<file path="src/rtl/crossbar_buffered.sv">
// crossbar_buffered: N-in/N-out val/rdy crossbar with multicast, per-output FIFOs and drain-before-commit reconfig
module crossbar_buffered #(
    parameter int BIT_WIDTH = 32,
    parameter int N_INPUTS  = 2,
    parameter int N_OUTPUTS = 2,
    parameter int DEPTH     = 2
) (
    input  logic                                        clk,
    input  logic                                        reset,
    input  logic [N_INPUTS*BIT_WIDTH-1:0]               recv_msg,
    input  logic [N_INPUTS-1:0]                         recv_val,
    output logic [N_INPUTS-1:0]                         recv_rdy,
    output logic [N_OUTPUTS*BIT_WIDTH-1:0]              send_msg,
    output logic [N_OUTPUTS-1:0]                        send_val,
    input  logic [N_OUTPUTS-1:0]                        send_rdy,
    input  logic [N_OUTPUTS*($clog2(N_INPUTS)+1)-1:0]   control,
    input  logic                                        control_val,
    output logic                                        control_rdy,
    output logic [N_OUTPUTS*($clog2(N_INPUTS)+1)-1:0]   active_config,
    output logic                                        busy
);
    localparam int SEL_W = $clog2(N_INPUTS);
    localparam int CW    = SEL_W + 1;
    localparam int PW    = DEPTH > 1 ? $clog2(DEPTH) : 1;
    localparam int CNTW  = $clog2(DEPTH + 1);
    typedef enum logic {RUN, DRAIN} state_t;
    state_t                      state;
    logic [N_OUTPUTS*CW-1:0]     pending;
    logic [N_OUTPUTS-1:0]        en, full, empty, push, pop;
    logic [N_INPUTS-1:0]         fire, any_sel, blocked;
    logic [SEL_W-1:0]            sel    [N_OUTPUTS];
    logic [BIT_WIDTH-1:0]        din    [N_OUTPUTS];
    logic [PW-1:0]               wr_ptr [N_OUTPUTS];
    logic [PW-1:0]               rd_ptr [N_OUTPUTS];
    logic [CNTW-1:0]             cnt    [N_OUTPUTS];
    logic [BIT_WIDTH-1:0]        mem    [N_OUTPUTS][DEPTH];
    // An input is ready only when every enabled output listening to it can accept, so multicast stays atomic.
    always_comb begin
        any_sel = '0;
        blocked = '0;
        push    = '0;
        for (int j = 0; j < N_OUTPUTS; j++) begin
            sel[j]   = active_config[j*CW +: SEL_W];
            en[j]    = active_config[j*CW+SEL_W] && (int'(sel[j]) < N_INPUTS);
            full[j]  = cnt[j] == CNTW'(DEPTH);
            empty[j] = cnt[j] == '0;
            pop[j]   = !empty[j] && send_rdy[j];
            din[j]   = '0;
            for (int i = 0; i < N_INPUTS; i++) begin
                if (en[j] && sel[j] == SEL_W'(i)) begin
                    any_sel[i] = 1'b1;
                    blocked[i] = blocked[i] | full[j];
                    din[j]     = recv_msg[i*BIT_WIDTH +: BIT_WIDTH];
                end
            end
        end
        recv_rdy = (reset && state == RUN) ? any_sel & ~blocked : '0;
        fire     = recv_val & recv_rdy;
        for (int j = 0; j < N_OUTPUTS; j++)
            for (int i = 0; i < N_INPUTS; i++)
                if (en[j] && sel[j] == SEL_W'(i) && fire[i]) push[j] = 1'b1;
    end
    always_comb begin
        for (int j = 0; j < N_OUTPUTS; j++) send_msg[j*BIT_WIDTH +: BIT_WIDTH] = mem[j][rd_ptr[j]];
    end
    assign send_val    = ~empty;
    assign control_rdy = reset && state == RUN;
    assign busy        = state == DRAIN;
    always_ff @(posedge clk or negedge reset) begin
        if (!reset) begin
            state   <= RUN;
            pending <= '0;
            for (int j = 0; j < N_OUTPUTS; j++) begin
                active_config[j*CW +: CW] <= {1'b1, SEL_W'(j % N_INPUTS)};
                wr_ptr[j] <= '0;
                rd_ptr[j] <= '0;
                cnt[j]    <= '0;
            end
        end else begin
            for (int j = 0; j < N_OUTPUTS; j++) begin
                if (push[j]) wr_ptr[j] <= wr_ptr[j] == PW'(DEPTH-1) ? '0 : wr_ptr[j] + 1'b1;
                if (pop[j])  rd_ptr[j] <= rd_ptr[j] == PW'(DEPTH-1) ? '0 : rd_ptr[j] + 1'b1;
                cnt[j] <= cnt[j] + CNTW'(push[j]) - CNTW'(pop[j]);
            end
            if (state == RUN) begin
                if (control_val && control_rdy) begin
                    pending <= control;
                    state   <= DRAIN;
                end
            end else if (empty == '1) begin
                active_config <= pending;
                state         <= RUN;
            end
        end
    end
    always_ff @(posedge clk) begin
        for (int j = 0; j < N_OUTPUTS; j++)
            if (push[j]) mem[j][wr_ptr[j]] <= din[j];
    end
endmodule

</file>
<file path="config.mk">
export PLATFORM = asap7
export DESIGN_NAME = crossbar_buffered
export DESIGN_NICKNAME = d
export VERILOG_FILES = /design/src/rtl/crossbar_buffered.sv
export SDC_FILE = /design/constraint.sdc
export NUM_CORES = 1
export LEC_CHECK = 0
export BUFFER_PORTS_ARGS = -buffer_cell BUFx2_ASAP7_75t_R
export CELL_PAD_IN_SITES_DETAIL_PLACEMENT = 0
export CELL_PAD_IN_SITES_GLOBAL_PLACEMENT = 1
export CORE_ASPECT_RATIO = 0.9
export CORE_MARGIN = 1
export CORE_UTILIZATION = 46
export CORNER = BC
export DETAILED_ROUTE_END_ITERATION = 7
export GPL_TIMING_DRIVEN = 0
export PLACE_DENSITY = 0.86
export SLEW_MARGIN = 20
export SYNTH_ARGS = -nofsm -noshare
export SYNTH_HDL_FRONTEND = slang
export SYNTH_SLANG_ARGS = --single-unit
</file>
<file path="constraint.sdc">
# times in ps, capacitances in fF
create_clock -name clk -period 240 [get_ports clk]
set_input_delay 24 -clock clk [delete_from_list [all_inputs] [get_ports clk]]
set_output_delay 24 -clock clk [all_outputs]
set_load 0.5 [all_outputs]
</file>
# After elaboration in Yosys (flattened, before gate mapping)
# Memory sizes are Yosys's and may differ from the RTL's.
# Index checks and enable logic that the tools add are counted.
[totals]
reg_bits = 17
ram_bits = 128
input_bits = 75
word_cells = 98
n_memories = 1
[memory_table]
columns = ["name", "depth", "word_bits", "rd", "rd_clocked_by_memory_dff", "wr", "line", "text"]
rows = [
  ["mem", 2, 64, 2, 0, 2, "36", "logic [BIT_WIDTH-1:0] mem [N_OUTPUTS][DEPTH];"],
]
[op_classes]
n_addsub = 8
magnitude_cmp = 6
eq_ne = 3
n_mux = 38
n_bitwise = 13
reduce_logical = 20
[ops]
columns = ["cell", "n"]
rows = [
  ["32-bit two-way mux", 12],
  ["64-bit two-way mux", 2],
  ["32-bit demux with 1-bit select", 2],
  ["1-bit two-way mux", 21],
  ["1-bit logical AND", 14],
  ["2-bit greater-or-equal comparator (second input constant)", 4],
  ["1-bit NOT with 2-bit output", 4],
  ["2-bit == test (second input constant)", 3],
  ["1-bit adder (second input constant)", 4],
  ["2-bit by 1-bit adder with 2-bit output", 2],
  ["2-bit bitwise AND", 2],
  ["2-bit zero test", 2],
  ["2-bit by 1-bit less-than comparator with 1-bit output (second input constant)", 2],
  ["2-bit NOT", 2],
  ["2-bit AND reduction", 2],
  ["2-bit by 1-bit subtractor with 2-bit output", 2],
  ["1-bit NOT", 3],
  ["1-bit zero test", 2],
  ["2-bit two-way mux", 1],
  ["1-bit OR", 2],
]

# Logic depth before layout (Yosys ltp)
# Gate-level depths: netlist of run 1.
[depth]
depth_word = 14
depth_mapped = 9

# Worst setup path before layout of run 1
# No wires, ideal clock.
[synth_timing]
kind = "reg2reg"
from = "register active_config[1]"
to = "memory mem[0][41] in the netlist's numbering"
setup_time_ps = 15.2
t_arrival_ps = 197.2
required_ps = 224.8
setup_slack_ps = 27.6
stages_incl_launch_ff = 8
path_buffers = 2
cell_sequence = "DFFASRHQNx1 > INVx2 > OA211x2 > AND4x2 > BUFx6f > OAI21x1 > BUFx6f > AOI21x1"
[synth_rtl]
columns = ["element", "line", "text"]
rows = [
  ["from (decl)", "19", "output logic [N_OUTPUTS*($clog2(N_INPUTS)+1)-1:0] active_config,"],
  ["from (signal, indexed assignment)", "74", "active_config[j*CW +: CW] <= {1'b1, SEL_W'(j % N_INPUTS)};"],
  ["from (signal assigned)", "91", "active_config <= pending;"],
  ["to (decl)", "36", ""],
]

# Final worst setup path of run 1
[layout_timing]
from = "register rd_ptr[1] in the netlist's numbering"
to = "output port send_msg[16]"
[layout_via]
elab_chain_len = 4
[layout_rtl]
columns = ["element", "line", "text"]
rows = [
  ["from (decl)", "34", "logic [PW-1:0] rd_ptr [N_OUTPUTS];"],
  ["from (signal, indexed assignment)", "82", "if (pop[j]) rd_ptr[j] <= rd_ptr[j] == PW'(DEPTH-1) ? '0 : rd_ptr[j] + 1'b1;"],
  ["1-bit NOT with 2-bit output (implied by the code)", "64", "for (int j = 0; j < N_OUTPUTS; j++) send_msg[j*BIT_WIDTH +: BIT_WIDTH] = mem[j][rd_ptr[j]];"],
  ["32-bit two-way mux (implied by the code) (3 in series)", "64", ""],
  ["to (decl)", "13", "output logic [N_OUTPUTS*BIT_WIDTH-1:0] send_msg,"],
]
# No other way between the ends. The select of a mux whose other input is x is not followed.

==> results of run 1 <==
[where the power goes]
group          switching, mW  internal, mW  leakage (nW)
sequential             0.312          1.68          21.4
clock                  0.448         0.600          5.60
combinational           1.59          1.61          67.5
total                   2.35          3.89          94.4
[worst min-delay path: cells and delay by family]
family / cells / cell delay (ps)
buffers and inverters: 4 / 67
[state kept, by name (all words and copies together) (netlist names)]
register and cells:
busy 1, wr_ptr 2, cnt 4, active_config 4, pending 4, rd_ptr 2
mem 128
[cell families (layout without fill, tap and decap cells)]
| family | count (synthesis) | after routing | share of synthesized area |
|---|---|---|---|
| DFF | 145 | 145 | 0.344 |
| AOI/OAI and AO/OA | 412 | 412 | 0.396 |
| and+or+nand+nor | 229 | 229 | 0.160 |
| buffers and inverters | 168 | 376 | 0.0916 |
| xor gates and xnor gates | 6 | 6 | 0.00780 |
| other | 1 | 17 | 0.000344 |
[worst min path at each step]
| stage | start | slack, ps | endpoint |
|---|---|---|---|
| after CTS | send_rdy[1] | 0.3 | cnt[0] |
| after global placement | reset | 34 | pending[3] |
| after floorplan | reset | -2 | active_config[1] |
| after global routing | reset | 1 | pending[3] |
| after detailed placement | reset | 33 | pending[3] |
| final | reset | 2 | pending[3] |
[cell type report]
type,instances,area [um^2]
buffer,92,8.73
tie,17,0.744
clock buffer,21,4.71
timing repair buffer,176,12.9
tap,116,3.38
inverter,76,3.46
fill,1533,122
multi-input combinational,647,71.6
clock inverter,11,2.29
sequential,145,43.8
[metal layers]
layer,track usage,vias to the layer above,share of wire
M3,0.199,534,0.47
M2,0.260,5237,0.41
M6,0,0,0
M7,0,-,0
M5,0.0172,0,0.017
M1,-,3706,-
M4,0.0353,75,0.10
[stage by stage]
| stage | std cells | setup slack (ps) | utilization |
|---|---|---|---|
| after global routing | 1301 | 0.339 | 0.554 |
| after detailed placement | 1241 | -0.767 | 0.518 |
| after global placement | 1241 | -0.104 | 0.518 |
| after CTS | 1297 | 0.366 | 0.551 |
| final | 1301 | 7.63 | 0.554 |
| after floorplan | 977 | 27.6 | - |
[cell usage after synthesis (20+ instances only)]
master and number:
BUFx6f 20, OA21x2 69, AO21x2 31, DFFHQNx1 128
AOI21x1 69, AO211x2 32, AND2x2 67, BUFx2 67
NAND2x1 137, OA211x2 68, INVx1 73, AO21x1 73
OAI21x1 35, AOI211x1 32
[repair_timing]
action	in CTS	in global routing
setup buffers	3	4
hold endpoints to repair	26	0
endpoints found under the setup margin	13	44
hold buffers	21	0
gates resized for setup	13	11
[layout by cell type, fill, tap and decap left out, types with 2 or more instances in the layout]
| master | instances |
|---|---|
| AND4x1 | 2 |
| NAND2x1 | 137 |
| BUFx12 | 2 |
| AOI211x1 | 32 |
| AO21x2 | 31 |
| INVx4 | 2 |
| AND4x2 | 2 |
| DFFASRHQNx1 | 17 |
| XNOR2x1 | 2 |
| AND3x1 | 6 |
| BUFx4f | 4 |
| XNOR2x2 | 4 |
| BUFx10 | 16 |
| TIEHIx1 | 17 |
| OAI21x1 | 35 |
| DFFHQNx1 | 128 |
| CKINVDCx5p33 | 3 |
| BUFx3 | 14 |
| AO21x1 | 73 |
| OA21x2 | 69 |
| OR3x1 | 4 |
| NOR2x1 | 5 |
| INVx1 | 71 |
| OR5x1 | 2 |
| CKINVDCx6p67 | 2 |
| OA211x2 | 68 |
| AND2x2 | 67 |
| OR4x1 | 3 |
| AOI21x1 | 69 |
| INVx6 | 3 |
| INVx2 | 3 |
| INVx5 | 2 |
| BUFx2 | 226 |
| BUFx6f | 24 |
| BUFx24 | 2 |
| AO211x2 | 32 |
==> reports/metrics.yaml, run 1 <==
route:
  drt_iter0_markers: 267
  wl_per_cell_um: 2.29
  wl_m3_um: 1400
  ant_nets: 0
  vias: 9552
  drt-m2-wl_um: 1220
  routed_wl_um: 2980
  drt_first_pass_iters: 3
  drc: 0
  avgViaCountPerCell: 7.34
  route.m4.wl_um: 309
critical_path:
  crit_required_ps: 216
  path_max_fanout: 10
  cp.depth: 5
  timing.rr.end: "mem[0][12]"
  critPathBufInv: 3
  critPathCaptureType: "output port"
  crit_chain: "BUFx2 > BUFx3 > NAND2x1 > OA21x2 > BUFx2"
  crit_path_max_incr_delay_ps: 42
  arrival_ps: 208
  ff2ff_setup_slack_ps: 11
  cp_slowest_cell: "DFFASRHQNx1"
  startpoint: "rd_ptr[1]"
  path_common_cell: "BUFx2"
  startpoint_type: "flip-flop"
  critical_path_class: "flip-flop to output port"
  crit_family: "buffers and inverters"
  reg2reg_depth: 7
  crit_path_end: "send_msg[16]"
  r2r-start: "active_config[1]"
sta:
  hold_violations: 0
  timing.hold.ws_ps: 1.94
  tightest_slew_ps: 66.0
  clock_skew_ps: 4.65
  relSlewSlack: 0.794
  fmax_mhz: 4300
  fin_crit_sh: 0.968
  fin_setup_tns_ps: 0
  final.min_clock_period_ps: 232
  finalSetupViolations: 0
  rsz0062_at_grt: "false"
  drv_slew: 0
pwr:
  p_per_area_nw_per_um2: 41200
  ir_drop_uv: 9860
  power.leakage_nw: 94.4
  finalPower_mw: 6.24
clocking:
  clk_path_buf_depth: 2
  cts_buffers: 17
  htree_levels: 4
  clock-sinks: 145
  clkTransAtPathRegs_ps: 16
  clk_latency_ps: 64
  root_buffer: "BUFx4"
  cts_tree: "built"
run_status:
  status: "complete, no violations"
global_route:
  grt_use_total: 0.105
  grt_pass1_vias: 8861
  grt_max_degree: 18
  overflow: 0
  grt_pass1_wl_um: 4600
finish:
  fin_nets: 1247
  drive_above_1_share: 0.490
  area_growth_syn_to_layout_pct: 19.3
  final_area_um2: 152
  diodes: 0
placed_design:
  portBuffers: 148
  place_congestion: 0.574
  post-dp-hpwl_um: 2280
  dpl-instance-area_um2: 142
synthesis:
  synth.distinct_cells: 33
  ys_async_sr_fraction: 0.117
  postSynthCellCount: 961
  yosysTopAreaCellShare: 0.294
  ys_top_cells_by_area: "DFFHQNx1, NAND2x1, AOI21x1"
  ys_seq_elements: 145
  synth_largest_area_cell: "DFFHQNx1"
  synthFlopType: "DFFHQNx1"
  netlist_area_um2: 127
  synth_warnings: 1
  seq_area_frac_synth: 0.344
  syn_area_per_cell_um2: 0.132
floorplanning:
  initial_utilization: 0.464
  placeableCoreArea_um2: 274
  ios: 149
  dieWidth_um: 19.5
  rows: 58
  dieArea_um2: 347
  die_h_um: 17.8
hold_path:
  hold_path_class: "input pin to async pin"
run:
  max_cap_viol_count: 0
No activity file was read; power rests on OpenSTA's default activity.
==> inputs of run 2 (changes only) <==
--- a/config.mk
+++ b/config.mk
@@ -15,6 +15,7 @@
 export DETAILED_ROUTE_END_ITERATION = 7
 export GPL_TIMING_DRIVEN = 0
 export PLACE_DENSITY = 0.86
+export RECOVER_POWER = 25
 export SLEW_MARGIN = 20
 export SYNTH_ARGS = -nofsm -noshare
 export SYNTH_HDL_FRONTEND = slang
==> constraint.sdc (replaced) <==
# times in ps, capacitances in fF
create_clock -name clk -period 240 [get_ports clk]
set_input_delay 0 -clock clk [delete_from_list [all_inputs] [get_ports clk]]
set_output_delay 0 -clock clk [all_outputs]
set_load 0.5 [all_outputs]
==> reports/metrics.yaml, run 2 (synthesized netlist as in run 1, its figures left out) <==
clocking:
  clk_path_buf_depth: 2  # unchanged
  root_buffer: "BUFx4"
  cts_tree: "built"
  cts_buffers: 17  # unchanged
  htree_levels: 4  # unchanged
  clk_latency_ps: 65  # about the same
  clkTransAtPathRegs_ps: 16  # about the same
  clock-sinks: 145  # unchanged
critical_path:
  r2r-start: "active_config[1]"
  ff2ff_setup_slack_ps: 6  # -5 ps
  arrival_ps: 282  # +73 ps
  crit_path_max_incr_delay_ps: 53  # +11 ps
  crit_chain: "INVx2 > AND4x1 > OR5x1 > BUFx3 > BUFx6f > AO21x1 > BUFx2 > AOI221x1 > BUFx2"
  timing.rr.end: "cnt[1]"
  path_max_fanout: 10  # unchanged
  cp_slowest_cell: "DFFASRHQNx1"
  critPathBufInv: 5  # +2
  critPathCaptureType: "flip-flop"
  crit_family: "buffers and inverters"
  startpoint_type: "flip-flop"
  path_common_cell: "BUFx2"
  crit_required_ps: 288  # +72 ps
  reg2reg_depth: 9  # +2
  critical_path_class: "flip-flop to flip-flop"
route:
  drt_iter0_markers: 257  # -3.7%
  route.m4.wl_um: 332  # +7.4%
  wl_m3_um: 1500  # +7.7%
  drt_first_pass_iters: 3  # unchanged
  drc: 0  # unchanged
  avgViaCountPerCell: 7.08  # -3.6%
  vias: 10200  # +7.2%
  wl_per_cell_um: 2.15  # -6.2%
  ant_nets: 0  # unchanged
  routed_wl_um: 3100  # +4.2%
  drt-m2-wl_um: 1220  # -0.41%
floorplanning:
  die_h_um: 17.8  # unchanged
  dieArea_um2: 347  # unchanged
  dieWidth_um: 19.5  # unchanged
  initial_utilization: 0.464  # unchanged
  rows: 58  # unchanged
  placeableCoreArea_um2: 274  # unchanged
  ios: 149  # unchanged
finish:
  area_growth_syn_to_layout_pct: 27.2
  diodes: 0  # unchanged
  layout_common_cells: "BUFx2, NAND2x1, DFFHQNx1"
  drive_above_1_share: 0.547  # +0.0563
  final_area_um2: 162  # +6.6%
  fin_nets: 1392  # +12%
  final_common_cell: "BUFx2"
  largest_reg_flops: 128  # unchanged
  finish.utilization: 0.590  # +0.0368
run_status:
  violations: "hold timing"
  status: "complete, but fails checks"
global_route:
  overflow: 0  # unchanged
  grt_pass1_vias: 9564  # +7.9%
  grt_use_total: 0.109  # +0.00454
  grt_pass1_wl_um: 4860  # +5.5%
  grt_max_degree: 18  # unchanged
sta:
  drv_slew: 0  # unchanged
  fin_setup_tns_ps: 0  # unchanged
  hold_violations: 1  # +1
  relSlewSlack: 0.791  # -0.00232
  tightest_slew_ps: 66.8  # +0.742 ps
  rsz0062_at_grt: "true"
  timing.hold.ws_ps: -0.912  # -2.86 ps
  fmax_mhz: 4270  # -0.67%
  final.min_clock_period_ps: 234  # +1.58 ps
  fin_crit_sh: 0.975  # +0.00658
  finalSetupViolations: 0  # unchanged
  clock_skew_ps: 4.92  # +0.270 ps
placed_design:
  portBuffers: 148  # unchanged
  post-dp-hpwl_um: 2280  # unchanged
  place_congestion: 0.574  # unchanged
  dpl-instance-area_um2: 142  # unchanged
hold_path:
  hold_path_class: "input pin to async pin"
pwr:
  finalPower_mw: 6.33  # +1.4%
  p_per_area_nw_per_um2: 39100  # -4.9%
  power.leakage_nw: 100  # +6.2%
  ir_drop_uv: 9960  # +0.98%
run:
  max_cap_viol_count: 0  # unchanged
==> run 2: how the worst max path moves through the flow <==
stage | depth (start not counted) | from | to | slack (ps)
CTS | 6 | active_config[0] | recv_rdy[0] | 2
floorplan | 7 | active_config[1] | mem[0][41] | 28
detailed placement | 7 | active_config[1] | mem[0][15] | 7
global placement | 7 | active_config[1] | mem[0][56] | 7
global route | 9 | active_config[1] | cnt[1] | -0.2
finish | 9 | active_config[1] | cnt[1] | 6
==> run 2: what timing repair did <==
action,4_1_cts,5_1_grt
gates resized for setup,3,2
endpoints found under the hold margin,156,0
setup endpoints to repair,2,19
setup buffers,0,9
gates cloned,0,0
hold buffers,165,0
==> run 2: metrics by stage <==
step	setup slack, ps	cells
after floorplan	27.6	977
after global placement	7.07	1241
after detailed placement	7.48	1241
after CTS	1.81	1438
after global routing	-0.158	1446
final	6.06	1446
==> run 2: final cells by class <==
class                      instances  area, um^2
tap                              116        3.38
buffer                            91        8.21
clock buffer                      21        4.71
tie                               17       0.744
sequential                       145        43.8
fill                            1484         112
inverter                          76        3.43
multi-input combinational        647        71.6
timing repair buffer             322        23.6
clock inverter                    11        2.29
==> run 2: layer usage <==
| layer | share of wire | up-vias | global-route usage |
|---|---|---|---|
| M6 | 0 | 0 | 0 |
| M2 | 0.39 | 5558 | 0.267 |
| M7 | 0 | - | 0 |
| M1 | - | 3995 | - |
| M5 | 0.016 | 0 | 0.0169 |
| M3 | 0.48 | 610 | 0.216 |
| M4 | 0.11 | 74 | 0.0324 |
==> run 2: worst register-to-register path: stages, from the launching register on <==
cell         delay, ps
DFFASRHQNx1         53
INVx2               20
AND4x1              18
OR5x1               32
BUFx3               19
BUFx6f              20
AO21x1              19
BUFx2               14
AOI221x1            10
BUFx2               15
==> run 2: power by group <==
| part | total (mW) | internal, mW | switching [mW] |
|---|---|---|---|
| sequential | 1.99 | 1.68 | 0.309 |
| clock | 1.05 | 0.601 | 0.449 |
| combinational | 3.29 | 1.67 | 1.62 |
==> inputs of run 3 (changes only) <==
--- a/config.mk
+++ b/config.mk
@@ -5,16 +5,17 @@
 export SDC_FILE = /design/constraint.sdc
 export NUM_CORES = 1
 export LEC_CHECK = 0
+export ABC_AREA = 1
 export BUFFER_PORTS_ARGS = -buffer_cell BUFx2_ASAP7_75t_R
 export CELL_PAD_IN_SITES_DETAIL_PLACEMENT = 0
 export CELL_PAD_IN_SITES_GLOBAL_PLACEMENT = 1
 export CORE_ASPECT_RATIO = 0.9
 export CORE_MARGIN = 1
-export CORE_UTILIZATION = 46
+export CORE_UTILIZATION = 45
 export CORNER = BC
 export DETAILED_ROUTE_END_ITERATION = 7
 export GPL_TIMING_DRIVEN = 0
-export PLACE_DENSITY = 0.86
+export PLACE_DENSITY = 0.87
 export RECOVER_POWER = 25
 export SLEW_MARGIN = 20
 export SYNTH_ARGS = -nofsm -noshare
==> reports/metrics.yaml, run 3 <==
floorplanning:
  dieWidth_um: 19.2  # -1.5%
  ios: 149  # unchanged
  initial_utilization: 0.455  # -0.00872
  placeableCoreArea_um2: 264  # -3.5%
  dieArea_um2: 337  # -2.9%
  rows: 57  # -1.7%
  die_h_um: 17.5  # -1.5%
critical_path:
  crit_chain: "BUFx2 > NOR2x2 > INVx2 > NOR2x1 > OAI21x1 > NOR3x2 > OAI21x1 > BUFx6f > BUFx3 > BUFx3 > NAND2x1 > NAND2x1"
  reg2reg_depth: 12  # +3
  cp_slowest_cell: "DFFASRHQNx1"
  crit_path_max_incr_delay_ps: 38  # -15 ps
  critPathBufInv: 5  # unchanged
  critPathCaptureType: "flip-flop"
  critical_path_class: "flip-flop to flip-flop"
  cp.depth: 12  # +3
  crit_family: "buffers and inverters"
  crit_required_ps: 292  # +4 ps
  path_max_fanout: 5  # -5
  startpoint_type: "flip-flop"
  arrival_ps: 282  # about the same
hold_path:
  min_delay_path_depth: 6
  hold_path_class: "input pin to flip-flop"
sta:
  fmax_mhz: 4350  # +1.7%
  final.min_clock_period_ps: 230  # -3.83 ps
  fin_crit_sh: 0.959  # -0.0160
  clock_skew_ps: 4.07  # -0.841 ps
  drv_slew: 0  # unchanged
  relSlewSlack: 0.814  # +0.0223
  tightest_slew_ps: 59.6  # -7.14 ps
  finalSetupViolations: 0  # unchanged
  rsz0062_at_grt: "false"
  hold_violations: 0  # -1
pwr:
  ir_drop_uv: 11000  # +10%
  p_per_area_nw_per_um2: 37500  # -4.2%
  power.leakage_nw: 103  # +3.0%
synthesis:
  yosysMostFrequentCell: "NAND2x1"
  ys_top_cells_by_area: "DFFHQNx1, NAND2x1, AO22x1"
  synthFlopType: "DFFHQNx1"
  seq_area_frac_synth: 0.364  # +0.0195
  ys_top_cells_by_count: "NAND2x1, INVx1, DFFHQNx1"
  yosysTopAreaCellShare: 0.310  # +0.0166
  synth_largest_area_cell: "DFFHQNx1"
  syn_area_per_cell_um2: 0.120  # -9.3%
  postSynthCellCount: 1003  # +4.4%
  synth_warnings: 1  # unchanged
  ys_seq_elements: 145  # unchanged
  synth.distinct_cells: 27  # -18%
  ys_async_sr_fraction: 0.117  # unchanged
  netlist_area_um2: 120  # -5.4%
global_route:
  grt_pass1_wl_um: 4360  # -10%
  grt_use_total: 0.102  # -0.00661
  overflow: 0  # unchanged
  m4_usage: 0.0299  # -0.00246
  use_m2: 0.238  # -0.0285
  grt_pass1_vias: 9150  # -4.3%
  use_m3: 0.206  # -0.0103
  grt_max_degree: 18  # unchanged
  busiest_layer: "M2"
placed_design:
  place_congestion: 0.560  # -2.4%
  placed_cells: 1281  # +3.2%
  post-dp-hpwl_um: 1930  # -15%
  portBuffers: 148  # unchanged
route:
  vias: 9702  # -5.2%
  wl_per_cell_um: 1.77  # -17%
  drt_iter0_markers: 120  # -53%
  avgViaCountPerCell: 6.06  # -14%
  ant_nets: 0  # unchanged
  drt_first_pass_iters: 3  # unchanged
  drc: 0  # unchanged
  routed_wl_um: 2830  # -8.7%
clocking:
  cts_tree: "built"
  clock-sinks: 145  # unchanged
  clkTransAtPathRegs_ps: 12  # -4 ps
  root_buffer: "BUFx4"
  clk_latency_ps: 62  # -3 ps
  htree_levels: 4  # unchanged
  clk_path_buf_depth: 2  # unchanged
  cts_buffers: 17  # unchanged
finish:
  instances_no_fill: 1600  # +11%
  fin_nets: 1548  # +11%
  diodes: 0  # unchanged
  finish.utilization: 0.615  # +0.0246
  drive_above_1_share: 0.394  # -0.152
  largest_reg_flops: 128  # unchanged
  layout_common_cells: "BUFx2, NAND2x1, INVx1"
  final_common_cell: "BUFx2"
  area_growth_syn_to_layout_pct: 35.1
run_status:
  status: "complete, no violations"
run:
  max_cap_viol_count: 0  # unchanged
-- run 3: worst paths after layout --
check,endpoint,from,slack [ps]
setup / recovery,mem[0][96],active_config[0],10
hold / removal,cnt[1],send_rdy[1],2
setup reg to reg,mem[0][96],active_config[0],10
hold reg to reg,mem[0][118],mem[0][118],47
max in group asynchronous,active_config[1],reset,197
min in group asynchronous,busy,reset,4
-- run 3: logic make-up (layout without fill, tap and decap cells) --
kind of cell           after synthesis  count (layout)  share of synthesized area
AND/OR/NAND/NOR                    497             497                      0.389
flip-flops                         145             145                      0.364
XOR/XNOR                             8               8                     0.0107
other                                1              17                   0.000364
buffers and inverters              198             665                     0.0960
AO/OA/AOI/OAI                      154             154                      0.140
-- run 3: layout make-up --
class	count	area (um^2)
tie	17	0.744
multi-input combinational	659	65.1
timing repair buffer	435	32.4
buffer	51	5.38
clock inverter	7	0.539
tap	114	3.32
fill	1399	102
inverter	147	6.53
clock buffer	25	4.72
sequential	145	43.8
-- run 3: what timing repair did --
action / in CTS / in global routing
hold buffers: 255 / 0
pin swaps: 5 / 8
setup buffers: 14 / 16
endpoints found under the hold margin: 156 / 0
cloned: 0 / 2
resized for setup: 1 / 15
endpoints found under the setup margin: 120 / 120
-- run 3: layer usage --
metal,routed length [um],part of all wire
M2,1090,0.39
M3,1360,0.48
M4,287,0.10
M5,96,0.034
M6,0,0
M7,0,0
-- run 3: tightest hold or removal path, stage by stage --
cell     delay, ps
BUFx2           10
BUFx2           11
BUFx2           13
AND2x2          15
NOR2x1           7
XNOR2x2         19
-- run 3: power by group --
part           switching (mW)  internal [mW]
sequential              0.238           1.68
combinational            1.70           1.54
clock                   0.376          0.555
-- run 3: per-stage QoR --
step	instance area (um^2)	setup slack (ps)	hold slack [ps]	setup TNS (ps)	power, mW
2_1_floorplan	121	3.33	-25.8	0	4.16
3_3_place_gp	135	-21.0	9.88	-1687	4.75
3_5_place_dp	135	-22.8	9.53	-1877	4.76
4_1_cts	160	0.565	0.559	0	6.06
5_1_grt	162	0.706	1.11	0	6.31
6_report	162	9.89	2.22	0	6.09
